<file path="src/rtl/fx2_rx_unpack.sv">
`default_nettype none
// ============================================================================
// Module      : fx2_rx_unpack
// Description : Reads 16-bit words from an FX2 slave-FIFO OUT endpoint and
//               pairs them into complex samples (even word = real, odd word =
//               imag) for a streaming FFT core with valid/ready handshake.
//               fft_last marks sample 2^NPOINT-1 of each frame.
//               Optional macro FX2_RX_BYTESWAP_EN byte-swaps every captured
//               word (DW must then be 16).
// Revision    : 1.0 - initial release
// ============================================================================
module fx2_rx_unpack #(
    parameter int NPOINT = 3,
    parameter int DW     = 16
) (
    input  logic          clk,
    input  logic          rst,
    input  logic          fx2_flaga,
    input  logic [DW-1:0] fx2_db_in,
    output logic          fx2_slcs_n,
    output logic          fx2_sloe_n,
    output logic          fx2_slrd_n,
    output logic [1:0]    fx2_a,
    output logic          fft_valid,
    input  logic          fft_ready,
    output logic [DW-1:0] fft_re,
    output logic [DW-1:0] fft_im,
    output logic          fft_last
);

    localparam logic [1:0] c_ST_IDLE = 2'd0;
    localparam logic [1:0] c_ST_OE   = 2'd1;
    localparam logic [1:0] c_ST_READ = 2'd2;
    localparam logic [1:0] c_ST_HOLD = 2'd3;

    localparam logic [NPOINT-1:0] c_LAST_IDX = '1;

    logic [1:0]        r_state;
    logic [1:0]        w_state_nxt;
    logic              r_phase;     // parity of the next word to be consumed
    logic              r_cap_pend;  // a word was strobed last edge, capture now
    logic              r_cap_odd;   // the pending word is the imag half
    logic [DW-1:0]     r_re_hold;   // real half waiting for its partner
    logic [DW-1:0]     r_re;
    logic [DW-1:0]     r_im;
    logic              r_valid;
    logic [NPOINT-1:0] r_cnt;
    logic [DW-1:0]     w_word;
    logic              w_rd;
    logic              w_accept;

`ifdef FX2_RX_BYTESWAP_EN
    assign w_word = {fx2_db_in[7:0], fx2_db_in[15:8]};
`else
    assign w_word = fx2_db_in;
`endif

    assign w_accept = r_valid & fft_ready;

    // Next-state and FX2 strobe decode; a read is only issued when the
    // output register can take a completed sample by the time it lands.
    always_comb begin
        w_state_nxt = r_state;
        w_rd        = 1'b0;
        fx2_slcs_n  = 1'b1;
        fx2_sloe_n  = 1'b1;
        case (r_state)
            c_ST_IDLE: begin
                if (fx2_flaga) w_state_nxt = c_ST_OE;
            end
            c_ST_OE: begin
                fx2_slcs_n  = 1'b0;
                fx2_sloe_n  = 1'b0;
                w_state_nxt = c_ST_READ;
            end
            c_ST_READ: begin
                fx2_slcs_n = 1'b0;
                fx2_sloe_n = 1'b0;
                w_rd       = fx2_flaga & (~r_valid | fft_ready);
                if (r_valid && !fft_ready)
                    w_state_nxt = c_ST_HOLD;
                else if (!fx2_flaga && !r_phase && !r_valid && !r_cap_pend)
                    w_state_nxt = c_ST_IDLE;
            end
            c_ST_HOLD: begin
                fx2_slcs_n = 1'b0;
                fx2_sloe_n = 1'b0;
                if (w_accept) w_state_nxt = c_ST_READ;
            end
            default: w_state_nxt = c_ST_IDLE;
        endcase
    end

    assign fx2_slrd_n = ~w_rd;
    assign fx2_a      = 2'b00;
    assign fft_valid  = r_valid;
    assign fft_re     = r_re;
    assign fft_im     = r_im;
    assign fft_last   = r_valid & (r_cnt == c_LAST_IDX);

    // State register plus word pairing, output register and sample counter.
    always_ff @(posedge clk) begin
        if (rst) begin
            r_state    <= c_ST_IDLE;
            r_phase    <= 1'b0;
            r_cap_pend <= 1'b0;
            r_cap_odd  <= 1'b0;
            r_re_hold  <= '0;
            r_re       <= '0;
            r_im       <= '0;
            r_valid    <= 1'b0;
            r_cnt      <= '0;
        end else begin
            r_state    <= w_state_nxt;
            r_cap_pend <= w_rd;
            if (w_rd) begin
                r_cap_odd <= r_phase;
                r_phase   <= ~r_phase;
            end
            if (w_accept) begin
                r_valid <= 1'b0;
                r_cnt   <= r_cnt + 1'b1;
            end
            // Load wins over a same-cycle accept: the slot was just freed.
            if (r_cap_pend) begin
                if (r_cap_odd) begin
                    r_re    <= r_re_hold;
                    r_im    <= w_word;
                    r_valid <= 1'b1;
                end else begin
                    r_re_hold <= w_word;
                end
            end
        end
    end

endmodule
`default_nettype wire
</file>
<file path="config.mk">
export PLATFORM = asap7
export DESIGN_NAME = fx2_rx_unpack
export DESIGN_NICKNAME = d
export VERILOG_FILES = /design/src/rtl/fx2_rx_unpack.sv
export SDC_FILE = /design/constraint.sdc
export NUM_CORES = 1
export LEC_CHECK = 0
export ABC_CLOCK_PERIOD_IN_PS = 180
export BUFFER_PORTS_ARGS = -buffer_cell BUFx2_ASAP7_75t_R
export CAP_MARGIN = 0
export CORE_MARGIN = 1
export CORE_UTILIZATION = 55
export CORNER = BC
export DETAILED_ROUTE_END_ITERATION = 8
export PLACE_DENSITY = 0.93
export SYNTH_ARGS = -nofsm -noshare
export SYNTH_HDL_FRONTEND = slang
export SYNTH_SLANG_ARGS = --single-unit
</file>
<file path="constraint.sdc">
# times in ps, capacitances in fF
create_clock -name clk -period 180 [get_ports clk]
set_input_delay 36 -clock clk [delete_from_list [all_inputs] [get_ports clk]]
set_output_delay 36 -clock clk [all_outputs]
set_load 2 [all_outputs]
</file>
# --- Word-level counts from Yosys, hierarchy flattened ---
# Cells that the tools add are included.
# Widths: inputs -> output; s select.
totals:
  reg_bits: 57
  latch_bits: 0
  ramBits: 0
  romBits: 0
  out_inout_bits: 39
  word_cells: 49
  mem_count: 0
op_classes:
  n_addsub: 1
  n_mul: 0
  div_mod_pow: 0
  magnitude_cmp: 0
  eq_ne: 7
  shifts: 0
  muxes: 10
  n_bitwise: 8
  n_reduce_logical: 14
op_table:
  columns: ["op", "n"]
  rows:
  - ["$mux 2", 4]
  - ["$pmux 2 s4", 1]
  - ["$logic_not 1->1", 5]
  - ["$mux 1", 5]
  - ["$eq 2x2->1 const B", 2]
  - ["$logic_and 1x1->1", 4]
  - ["$ne 2x2->1 const B", 2]
  - ["$not 1->1", 4]
  - ["$reduce_and 2->1", 2]
  - ["$add 3x1->3 const B", 1]
  - ["$and 1x1->1", 3]
  - ["$eq 3x3->1 const B", 1]
  - ["$ne 3x3->1 const B", 1]
  - ["$reduce_and 3->1", 1]
  - ["$reduce_or 3->1", 1]
  - ["$eq 2x1->1 const B", 1]
  - ["$logic_not 2->1", 1]
  - ["$or 1x1->1", 1]

# --- Logic depth before layout (Yosys ltp) ---
# Gate-level depths: netlist of the first run.
depth:
  depth_word: 7
  ltp_mapped: 5
  ltp_nobuf: 3

# --- Least setup slack after synthesis of the first run ---
# OpenSTA, ideal clock, no wires.
synth_path:
  kind: "register to register"
  from: "register r_cap_pend"
  to: "register r_state[1]"
  setup_ps: 15.1
  arrival_ps: 117.0
  setup_slack_ps: 47.9
  path_stages_with_launch: 6
  cell_sequence: "DFFHQNx1 -> BUFx6f -> BUFx3 -> NAND2x1 -> OA31x2 -> OA21x2"
synth_via:
  elab_chain_len: 4
synth_lines:
  columns: ["item", "line_no", "source"]
  rows:
  - ["start: declaration", "41", "logic r_cap_pend;"]
  - ["start signal: assignment", "115", "r_cap_pend <= w_rd;"]
  - ["$logic_not 1->1", "82", "else if (!fx2_flaga && !r_phase && !r_valid && !r_cap_pend)"]
  - ["$logic_and 1x1->1", "82", null]
  - ["$ne 3x3->1 (no source line)", null, null]
  - ["$reduce_and 3->1 (no source line)", null, null]
  - ["end signal: assignment", "104", "r_state <= c_ST_IDLE;"]
  - ["end signal: assignment", "114", "r_state <= w_state_nxt;"]
  - ["end: declaration", "38", "logic [1:0] r_state;"]
# Every way passes these cells.
# A chain may end at the register's enable or synchronous reset.

# --- Worst setup path after layout of the first run ---
layout_path:
  from: "register r_valid (netlist: fft_valid)"
  to: "output fx2_slrd_n"
layout_via:
  elab_chain_len: 5
layout_lines:
  columns: ["item", "line_no", "source"]
  rows:
  - ["start: declaration", "46", "logic r_valid;"]
  - ["start signal: assignment", "111", "r_valid <= 1'b0;"]
  - ["start signal: assignment", "121", "r_valid <= 1'b0;"]
  - ["start signal: assignment", "129", "r_valid <= 1'b1;"]
  - ["$not 1->1", "79", "w_rd = fx2_flaga & (~r_valid | fft_ready);"]
  - ["$or 1x1->1", "79", null]
  - ["$and 1x1->1", "79", null]
  - ["$mux 1", "67", "case (r_state)"]
  - ["$not 1->1", "94", "assign fx2_slrd_n = ~w_rd;"]
  - ["end: declaration", "22", "output logic fx2_slrd_n,"]
# Every way passes these cells.

==> impl_metrics.py, run 1 <==
metrics = {
    "place": {
        "pre_cts_slack_ps": 21.8,
        "gp_congestion": 0.515,
        "dpl_cell_area_um2": 38.7,
        "dp_hpwl_um": 450,
        "portBuffers": 56,
    },
    "routing": {
        "routed-wl-m4_um": 71,
        "drt_iter0_markers": 76,
        "drtPass1Iterations": 4,
        "wl_per_cell_um": 1.63,
        "routed.top_layer": "M5",
        "wirelength_um": 622,
        "drtAntennaViolNets": 0,
        "drc": 0,
        "wl_m2_um": 230,
        "wl_m3_um": 294,
        "route.vias.total": 2398,
        "viasPerCell": 6.29,
    },
    "worst_setup_path": {
        "cp.buffers_inverters": 1,
        "reg2reg_depth": 4,
        "cp-end-kind": "output pin",
        "cp_max_fo": 4,
        "r2r-end": "r_re_hold[8]",
        "path_cells": "OA211x2 -> NAND2x2 -> BUFx3",
        "slowest_delay_ps": 49,
        "path_delay_family": "flip-flops",
        "r2r_setup_slack_ps": 20,
        "crit_type": "flop to output pin",
        "r2r_start": "r_cap_odd",
        "critical_path.slowest_cell": "DFFHQNx2",
        "worstSetupStartpointType": "flop",
        "critical_path_required_ps": 144,
        "cp.arrival_ps": 151,
    },
    "sta": {
        "hold-worst-slack_ps": 9.48,
        "fin_worst_skew_ps": 2.97,
        "period_minus_slack_ps": 187,
        "fin_ws_ps": -6.83,
        "worstMarginPinSlew_ps": 64.4,
        "timing.final.crit_share_pct": 104,
        "rsz0062_at_grt": "yes",
        "setup_viol": 1,
        "slew_headroom_pct": 79.9,
        "slew_viol_final": 0,
        "max_freq_ghz": 5.35,
        "hold_viol_final": 0,
    },
    "cts": {
        "cts_buffers": 9,
        "htree_levels": 3,
        "root_buffer": "BUFx2",
        "clock_path_buffers": 2,
        "cts_tree": "done",
        "clock-sinks": 57,
        "clk_latency_ps": 44,
        "path_clk_slew_ps": 22,
    },
    "pwr": {
        "cellPowerDensity_mw_per_mm2": 22100,
        "power.leakage_nw": 27.6,
        "pwr-share-clk_pct": 38.7,
        "peakVddDrop_mv": 5.28,
        "p_comb_share_pct": 7.0,
        "intPower_mw": 0.678,
        "finalPower_mw": 0.902,
        "pwr-share-seq_pct": 54.3,
        "switching_share_pct": 24.9,
        "switchingPower_mw": 0.224,
    },
    "floorplan": {
        "start_util_pct": 56.2,
        "die_y_um": 9.94,
        "die_w_um": 9.94,
        "dieArea_um2": 98.8,
        "pin_count": 59,
        "num_rows": 29,
        "core_region_area_um2": 61.7,
    },
    "global_route": {
        "grt_max_degree": 56,
        "grt_pass1_vias": 2311,
        "overflow": 0,
        "grt_use_total_pct": 8.05,
        "grt_pass1_wl_mm": 1.01,
    },
    "final_layout": {
        "nNetsFinal": 339,
        "layout-drive-gt1-share_pct": 44.9,
        "antenna_cells": 0,
        "areaGrowthSynthToFinish_pct": 17.5,
        "finish.utilization_pct": 66.0,
        "fill_cells": 313,
        "fin_area_um2": 40.8,
    },
    "yosys": {
        "synthCells": 261,
        "syn_area_per_cell_um2": 0.133,
        "ys_seq_area_share_pct": 47.9,
        "syn-cell-area_um2": 34.7,
        "synth_seq_cells": 57,
        "ys_warn_count": 1,
        "synth_cell_types": 25,
    },
    "run_status": {
        "status": "finished, violations left",
        "violations": "negative setup slack",
    },
    "hold_path": {
        "hold_path_depth": 2,
        "hold_start": "fft_ready",
        "holdCritPathClass": "primary input to flop",
        "hold_path_end": "r_cnt[0]",
    },
    "job": {
        "drv_cap": 0,
    },
}
-- repair_timing --
action	in CTS	in global routing
hold endpoints to repair	2	0
resized for setup	2	1
gates cloned	0	0
endpoints found under the setup margin	2	2
setup buffers	4	1
pin swaps	1	2
hold buffers	1	0
-- layer usage --
metal	track usage, %	up-vias
M2	17.1	1232
M7	0	-
M4	3.89	40
M3	15.1	148
M6	0	0
M1	-	978
M5	3.54	0
-- cell type report --
cell class / instances / area, µm² / share of cell area [%]
inverters: 57 / 2.55 / 6.26
clock inverters: 4 / 0.292 / 0.716
well taps: 58 / 1.69 / 4.15
repair buffers: 68 / 5.21 / 12.8
multi-input cells: 124 / 13.1 / 32.1
clock buffers: 11 / 1.21 / 2.97
flip-flops and latches: 57 / 16.6 / 40.8
tie cells: 2 / 0.0875 / 0.215
-- power groups by stage --
stage | Sequential (mW) | Combinational (mW) | Clock (mW)
floorplan | 0.509 | 0.0446 | 0
global placement | 0.510 | 0.0576 | 0
detailed placement | 0.510 | 0.0585 | 0
CTS | 0.490 | 0.0620 | 0.350
global route | 0.490 | 0.0655 | 0.367
finish | 0.490 | 0.0628 | 0.349
-- synthesized netlist by cell type --
master,n,area (µm²)
AND3x1,4,0.350
NAND2x2,1,0.146
NOR2x2,2,0.292
BUFx12f,2,0.525
NAND2x1,17,1.49
INVx5,1,0.102
INVx1,56,2.45
OA211x2,50,5.83
OR5x1,1,0.117
AOI211x1,2,0.350
DFFHQNx1,57,16.6
BUFx3,5,0.437
AOI21x1,1,0.117
NOR2x1,2,0.175
AO31x2,1,0.233
BUFx2,10,0.729
AO21x1,3,0.262
OA21x2,4,0.408
AND2x2,1,0.0875
BUFx6f,4,0.583
OR3x1,32,2.80
BUFx4f,1,0.117
TIELOx1,1,0.0437
OR4x1,2,0.204
OA31x2,1,0.219
-- state kept, by name (all words and copies together) (netlist names), 2 cells and up --
signal / flops
r_re_hold: 16
r_cnt: 3
fft_re: 16
fft_im: 16
r_state: 2
-- cell usage in the layout (no fill, tap or decap), types with 2 or more instances in the layout --
master,instances
TIELOx1,2
NOR2x1,2
OR3x1,32
NAND2x1,17
OR4x1,2
INVx3,4
DFFHQNx1,56
OA21x2,4
BUFx3,12
AND3x1,4
AOI211x1,2
OA211x2,50
AO21x1,3
NOR2x2,2
BUFx2,64
INVx1,56
-- per-stage QoR --
stage,setup TNS (ps),instances
floorplan,0,262
global placement,0,360
detailed placement,0,360
CTS,-7.00,380
global route,-15.3,381
finish,-6.83,381
-- how the worst max path moves through the flow --
stage | startpoint | to | slack [ps] | cells after the start
3_5_place_dp | r_cap_odd | r_re_hold[2] | 22 | 4
3_3_place_gp | r_cap_odd | r_re_hold[9] | 25 | 4
4_1_cts | fft_valid | fx2_slrd_n | -7 | 3
6_report | fft_valid | fx2_slrd_n | -7 | 3
5_1_grt | fft_valid | fx2_slrd_n | -12 | 3
2_1_floorplan | r_cap_pend | r_state[1] | 48 | 5
-- cell families after synthesis --
logic type / count (synthesis) / synth area share [%]
compound gates: 62 / 21.4
other cells: 1 / 0.126
buf+inv: 79 / 14.2
simple gates: 62 / 16.3
flops: 57 / 47.9
Note: power is estimated with default switching activity, not from simulation.
==> run 2: changes to the inputs <==
--- a/config.mk
+++ b/config.mk
@@ -5,6 +5,7 @@
 export SDC_FILE = /design/constraint.sdc
 export NUM_CORES = 1
 export LEC_CHECK = 0
+export ABC_AREA = 1
 export ABC_CLOCK_PERIOD_IN_PS = 180
 export BUFFER_PORTS_ARGS = -buffer_cell BUFx2_ASAP7_75t_R
 export CAP_MARGIN = 0
==> run 2 against run 1 <==
  * The run still ends with negative setup slack unresolved
  * Synthesized area increased by 1.8%
  * Clock-buffer cell count increased by 4
  * Critical path depth increased by 1
  * Worst hold slack got worse by 4.7 ps
  * Sequential power increased by 6.9%
  * Global-route usage decreased by 0.25 points
==> impl_metrics.py, run 2 <==
metrics = {
    "run_status": {
        "status": "finished, violations left",
        "violations": "negative setup slack",
    },
    "floorplan": {
        "die_y_um": 10.0,
        "num_rows": 29,
        "start_util_pct": 56.8,
        "die_w_um": 10.0,
        "core_region_area_um2": 62.2,
        "pin_count": 59,
        "dieArea_um2": 100,
    },
    "sta": {
        "setup_viol": 3,
        "period_minus_slack_ps": 185,
        "worstMarginPinSlew_ps": 49.0,
        "max_freq_ghz": 5.41,
        "slew_viol_final": 0,
        "hold-worst-slack_ps": 4.80,
        "fin_ws_ps": -4.78,
        "rsz0062_at_grt": "yes",
        "hold_viol_final": 0,
        "timing.final.crit_share_pct": 103,
        "slew_headroom_pct": 84.7,
        "fin_worst_skew_ps": 3.82,
    },
    "worst_setup_path": {
        "cp_max_fo": 4,
        "worstSetupStartpointType": "flop",
        "cp-end-kind": "output pin",
        "r2r_setup_slack_ps": 33,
        "cp.arrival_ps": 149,
        "crit_type": "flop to output pin",
        "critical_path_required_ps": 144,
        "reg2reg_depth": 7,
    },
    "cts": {
        "cts_buffers": 9,
        "cts_tree": "done",
        "clock_path_buffers": 2,
        "path_clk_slew_ps": 22,
        "clock-sinks": 57,
        "root_buffer": "BUFx2",
        "cts_hold_buf": 0,
        "htree_levels": 3,
        "clk_latency_ps": 44,
    },
    "yosys": {
        "synth_top_area_cell": "DFFHQNx1",
        "yosys-top-cells-count": "57 x DFFHQNx1, 55 x INVx1, 55 x NAND2x1, 48 x OA211x2, 10 x BUFx2",
        "synth_seq_cells": 57,
        "synth_cell_types": 23,
        "synth-simple-area-share_pct": 20.6,
        "ys_warn_count": 1,
        "synthXorXnorAreaFrac_pct": 0,
        "async_flop_share_pct": 0,
        "syn_area_per_cell_um2": 0.130,
        "syn-cell-area_um2": 35.3,
        "synth_comb_area_leader": "simple AND/OR/NAND/NOR gates",
        "synth.most_common_cell": "DFFHQNx1",
        "synth_top_area_share_pct": 47.0,
        "synthCells": 271,
        "ys_seq_area_share_pct": 47.0,
        "synth_compound_gate_area_share_pct": 18.7,
        "synthFlopType": "DFFHQNx1",
        "synthTopCellsByArea": "DFFHQNx1 47%, OA211x2 16%, NAND2x1 14%",
        "synthAdderAreaFrac_pct": 0,
    },
    "pwr": {
        "finalPower_mw": 1.01,
        "peakVddDrop_mv": 6.54,
        "power.leakage_nw": 28.9,
        "cellPowerDensity_mw_per_mm2": 24000,
    },
    "job": {
        "drv_cap": 0,
    },
    "place": {
        "pre_cts_slack_ps": 29.9,
        "gp_congestion": 0.498,
        "portBuffers": 56,
        "dp_hpwl_um": 438,
    },
    "final_layout": {
        "fill_cells": 317,
        "seqCellArea_um2": 16.7,
        "antenna_cells": 0,
        "final_common_cell": "BUFx2",
        "areaGrowthSynthToFinish_pct": 19.5,
        "multiInputGateArea_um2": 13.9,
        "layout_common_cells": "65 x BUFx2, 55 x INVx1, 55 x NAND2x1, 55 x DFFHQNx1, 48 x OA211x2",
        "layout-drive-gt1-share_pct": 44.9,
        "nNetsFinal": 356,
    },
    "hold_path": {
        "holdCritPathClass": "primary input to flop",
        "hold_path_depth": 2,
    },
    "global_route": {
        "grt_pass1_vias": 2255,
        "grt_max_degree": 34,
        "grt_pass1_wl_um": 986,
        "grt_use_total_pct": 7.81,
        "overflow": 0,
    },
    "routing": {
        "drt_iter0_markers": 74,
        "drc": 0,
        "route.vias.total": 2331,
        "wirelength_um": 601,
        "wl_per_cell_um": 1.51,
        "viasPerCell": 5.84,
        "drtPass1Iterations": 3,
        "drtAntennaViolNets": 0,
    },
}
-- run 2: cell count changes after synthesis, moves of 2 or more --
cell      delta
OR3x1       -32
INVx2        +4
AOI211x1     -2
NAND2x1     +38
NOR2x1       +6
NAND2x2      +2
OA211x2      -2
BUFx6f       -3
-- run 2: routing by layer --
metal	track usage, %	up-vias	wire length, µm
M6	0	0	0
M4	3.10	50	53
M7	0	-	0
M5	5.49	0	48
M1	-	982	-
M3	14.0	130	270
M2	16.1	1169	228
-- run 2: power by group --
group | total [mW] | internal, mW | leakage, nW | switching [mW]
clock network | 0.334 | 0.160 | 1.02 | 0.174
logic | 0.154 | 0.0738 | 18.4 | 0.0798
registers | 0.524 | 0.506 | 9.48 | 0.0181
-- run 2: cells by family after synthesis --
group / after synthesis
simple gates: 78
flops: 57
other cells: 1
buf+inv: 78
compound gates: 57
-- run 2: final timing paths --
| kind | to | start |
|---|---|---|
| setup reg to reg | r_state[1] | fft_valid |
| hold reg to reg | r_cnt[2] | r_cnt[2] |
| setup / recovery | fx2_slrd_n | r_state[0] |
| hold / removal | r_state[0] | rst |
-- run 2: stage by stage --
step | instance area [µm²] | utilization [%] | setup TNS (ps) | std cells
finish | 42.2 | 67.9 | -5.70 | 399
global route | 42.2 | 67.9 | -28.1 | 399
CTS | 42.1 | 67.8 | -7.16 | 398
detailed placement | 39.9 | 64.2 | 0 | 374
global placement | 39.9 | 64.2 | 0 | 374
floorplan | 35.4 | - | 0 | 272
-- run 2: what timing repair did --
item | 4_1_cts | 5_1_grt
setup buffers | 8 | 1
hold endpoints to repair | 0 | 0
resized for setup | 3 | 1
pin swaps | 3 | 0
endpoints found under the setup margin | 2 | 4
-- run 2: final cells by class --
class | count | area share, %
Sequential cell | 57 | 39.4
Clock inverter | 1 | 0.173
Timing Repair Buffer | 72 | 13.7
Tie cell | 2 | 0.207
Tap cell | 58 | 4.01
Clock buffer | 15 | 3.28
Inverter | 59 | 6.25
Multi-Input combinational cell | 135 | 32.9
-- run 2: critical path, cell delays in order (launching register included) --
cell	delay (ps)
DFFHQNx2	53
NAND2x2	15
NOR2x2	11
NAND2x2	11
BUFx3	14
==> run 3: changes to the inputs <==
--- a/config.mk
+++ b/config.mk
@@ -14,6 +14,7 @@
 export CORNER = BC
 export DETAILED_ROUTE_END_ITERATION = 8
 export PLACE_DENSITY = 0.93
+export SETUP_SLACK_MARGIN = 15.0
 export SYNTH_ARGS = -nofsm -noshare
 export SYNTH_HDL_FRONTEND = slang
 export SYNTH_SLANG_ARGS = --single-unit
==> run 3 against run 2 <==
  * The run still ends with negative setup slack unresolved
  * Die area did not move
  * Sequential share of layout area fell by 0.20 points
  * Clock power barely moved
  * Worst hold slack improved by 0.24 ps
  * Via count grew 0.51%
  * Global-route usage is essentially flat
  * Clock-buffer cell count stayed put
  * Critical path type unchanged
  * Highest routed layer unchanged
==> impl_metrics.py, run 3 (same netlist as run 2, synthesis figures left out) <==
metrics = {
    "run_status": {
        "status": "finished, violations left",
        "violations": "negative setup slack",
    },
    "place": {
        "gp_congestion": 0.498,
        "portBuffers": 56,
        "pre_cts_slack_ps": 29.9,
        "placed_cells": 374,
        "dp_hpwl_um": 438,
    },
    "worst_setup_path": {
        "cp.arrival_ps": 148,
        "r2r_setup_slack_ps": 21,
        "r2r_start": "fft_valid",
        "r2r-end": "r_state[1]",
        "cp-end-kind": "output pin",
        "crit_type": "flop to output pin",
        "cp_max_fo": 4,
        "startpoint": "r_state[0]",
        "worstSetupStartpointType": "flop",
        "reg2reg_depth": 8,
        "critical_path_required_ps": 144,
    },
    "routing": {
        "drt_iter0_markers": 65,
        "wirelength_um": 600,
        "drc": 0,
        "wl_per_cell_um": 1.50,
        "route.vias.total": 2343,
        "drtPass1Iterations": 2,
        "viasPerCell": 5.86,
        "drtAntennaViolNets": 0,
    },
    "global_route": {
        "grt_pass1_vias": 2270,
        "grt_pass1_wl_um": 990,
        "grt_max_degree": 34,
        "grt_use_total_pct": 7.85,
        "overflow": 0,
    },
    "sta": {
        "worstMarginPinSlew_ps": 48.9,
        "rsz0062_at_grt": "yes",
        "period_minus_slack_ps": 184,
        "slew_viol_final": 0,
        "max_freq_ghz": 5.42,
        "slew_headroom_pct": 84.7,
        "hold_viol_final": 0,
        "tns_ps": -4.63,
        "timing.final.crit_share_pct": 102,
        "setup_viol": 3,
        "fin_worst_skew_ps": 3.77,
        "fin_ws_ps": -4.45,
    },
    "floorplan": {
        "pin_count": 59,
        "num_rows": 29,
        "dieArea_um2": 100,
        "die_y_um": 10.0,
        "start_util_pct": 56.8,
        "core_region_area_um2": 62.2,
        "die_w_um": 10.0,
    },
    "cts": {
        "root_buffer": "BUFx2",
        "cts_hold_buf": 0,
        "cts_buffers": 9,
        "clk_latency_ps": 44,
        "cts_tree": "done",
        "htree_levels": 3,
        "clock_path_buffers": 2,
        "clock-sinks": 57,
        "path_clk_slew_ps": 22,
    },
    "final_layout": {
        "areaGrowthSynthToFinish_pct": 20.1,
        "antenna_cells": 0,
        "final_common_cell": "BUFx2",
        "fin_cells": 400,
        "layout-drive-gt1-share_pct": 45.0,
        "nNetsFinal": 357,
        "layout_common_cells": "64 x BUFx2, 55 x INVx1, 55 x NAND2x1, 55 x DFFHQNx1, 48 x OA211x2",
    },
    "hold_path": {
        "hold_path_depth": 2,
        "hold_start": "rst",
        "hold_path_end": "r_state[0]",
        "holdCritPathClass": "primary input to flop",
    },
    "job": {
        "drv_cap": 0,
    },
    "pwr": {
        "power.leakage_nw": 29.3,
        "cellPowerDensity_mw_per_mm2": 23800,
        "peakVddDrop_mv": 6.54,
    },
}
-- run 3: cell types whose count changed in the layout (fill, tap and decap cells not counted), sizes merged --
| cell | before | now |
|---|---|---|
| BUF | 87 | 88 |
-- run 3: layout make-up --
class / count / area [µm²]
timing repair buffer: 73 / 6.02
inverter: 59 / 2.64
tap: 58 / 1.69
multi-input combinational: 135 / 13.9
clock inverter: 1 / 0.0729
tie: 2 / 0.0875
sequential: 57 / 16.7
clock buffer: 15 / 1.39
fill: 315 / 19.7
-- run 3: critical path, cell delays in order, from the launching register on --
cell      delay, ps
DFFHQNx2         53
NAND2x2          15
NOR2x2           11
NAND2x2          11
BUFx3            14
-- run 3: worst max-delay path by stage --
| stage | end | slack [ps] | depth (start not counted) |
|---|---|---|---|
| floorplan | fft_re[0] | 41 | 5 |
| global placement | fx2_slrd_n | 31 | 5 |
| detailed placement | fx2_slrd_n | 30 | 5 |
| CTS | fx2_slrd_n | -5 | 4 |
| global route | fx2_slrd_n | -11 | 4 |
| finish | fx2_slrd_n | -4 | 4 |
-- run 3: repair_timing --
action | CTS | global route
setup buffers | 9 | 1
setup endpoints to repair | 5 | 5
pin swaps | 4 | 1
gates resized for setup | 8 | 0
-- run 3: layer usage --
metal / GRT usage (%) / up-vias / part of all wire, % / wire (µm)
M7: 0 / - / 0 / 0
M6: 0 / 0 / 0 / 0
M5: 5.49 / 0 / 8.0 / 48
M4: 3.10 / 49 / 9.5 / 57
M3: 14.1 / 131 / 45 / 267
M2: 16.1 / 1179 / 38 / 227
M1: - / 984 / - / -
-- run 3: report_power, final --
group	switching, mW	internal, mW
logic	0.0797	0.0738
registers	0.0181	0.506
clock network	0.174	0.160
-- run 3: metrics by stage --
stage          hold slack [ps]  utilization (%)  area, µm²  total power, mW
2_1_floorplan             37.1                -       35.4            0.656
3_3_place_gp              42.0             64.2       39.9            0.680
3_5_place_dp              45.4             64.2       39.9            0.683
4_1_cts                   3.95             68.1       42.4             1.01
5_1_grt                   2.55             68.3       42.4             1.04
6_report                  5.04             68.3       42.4             1.01
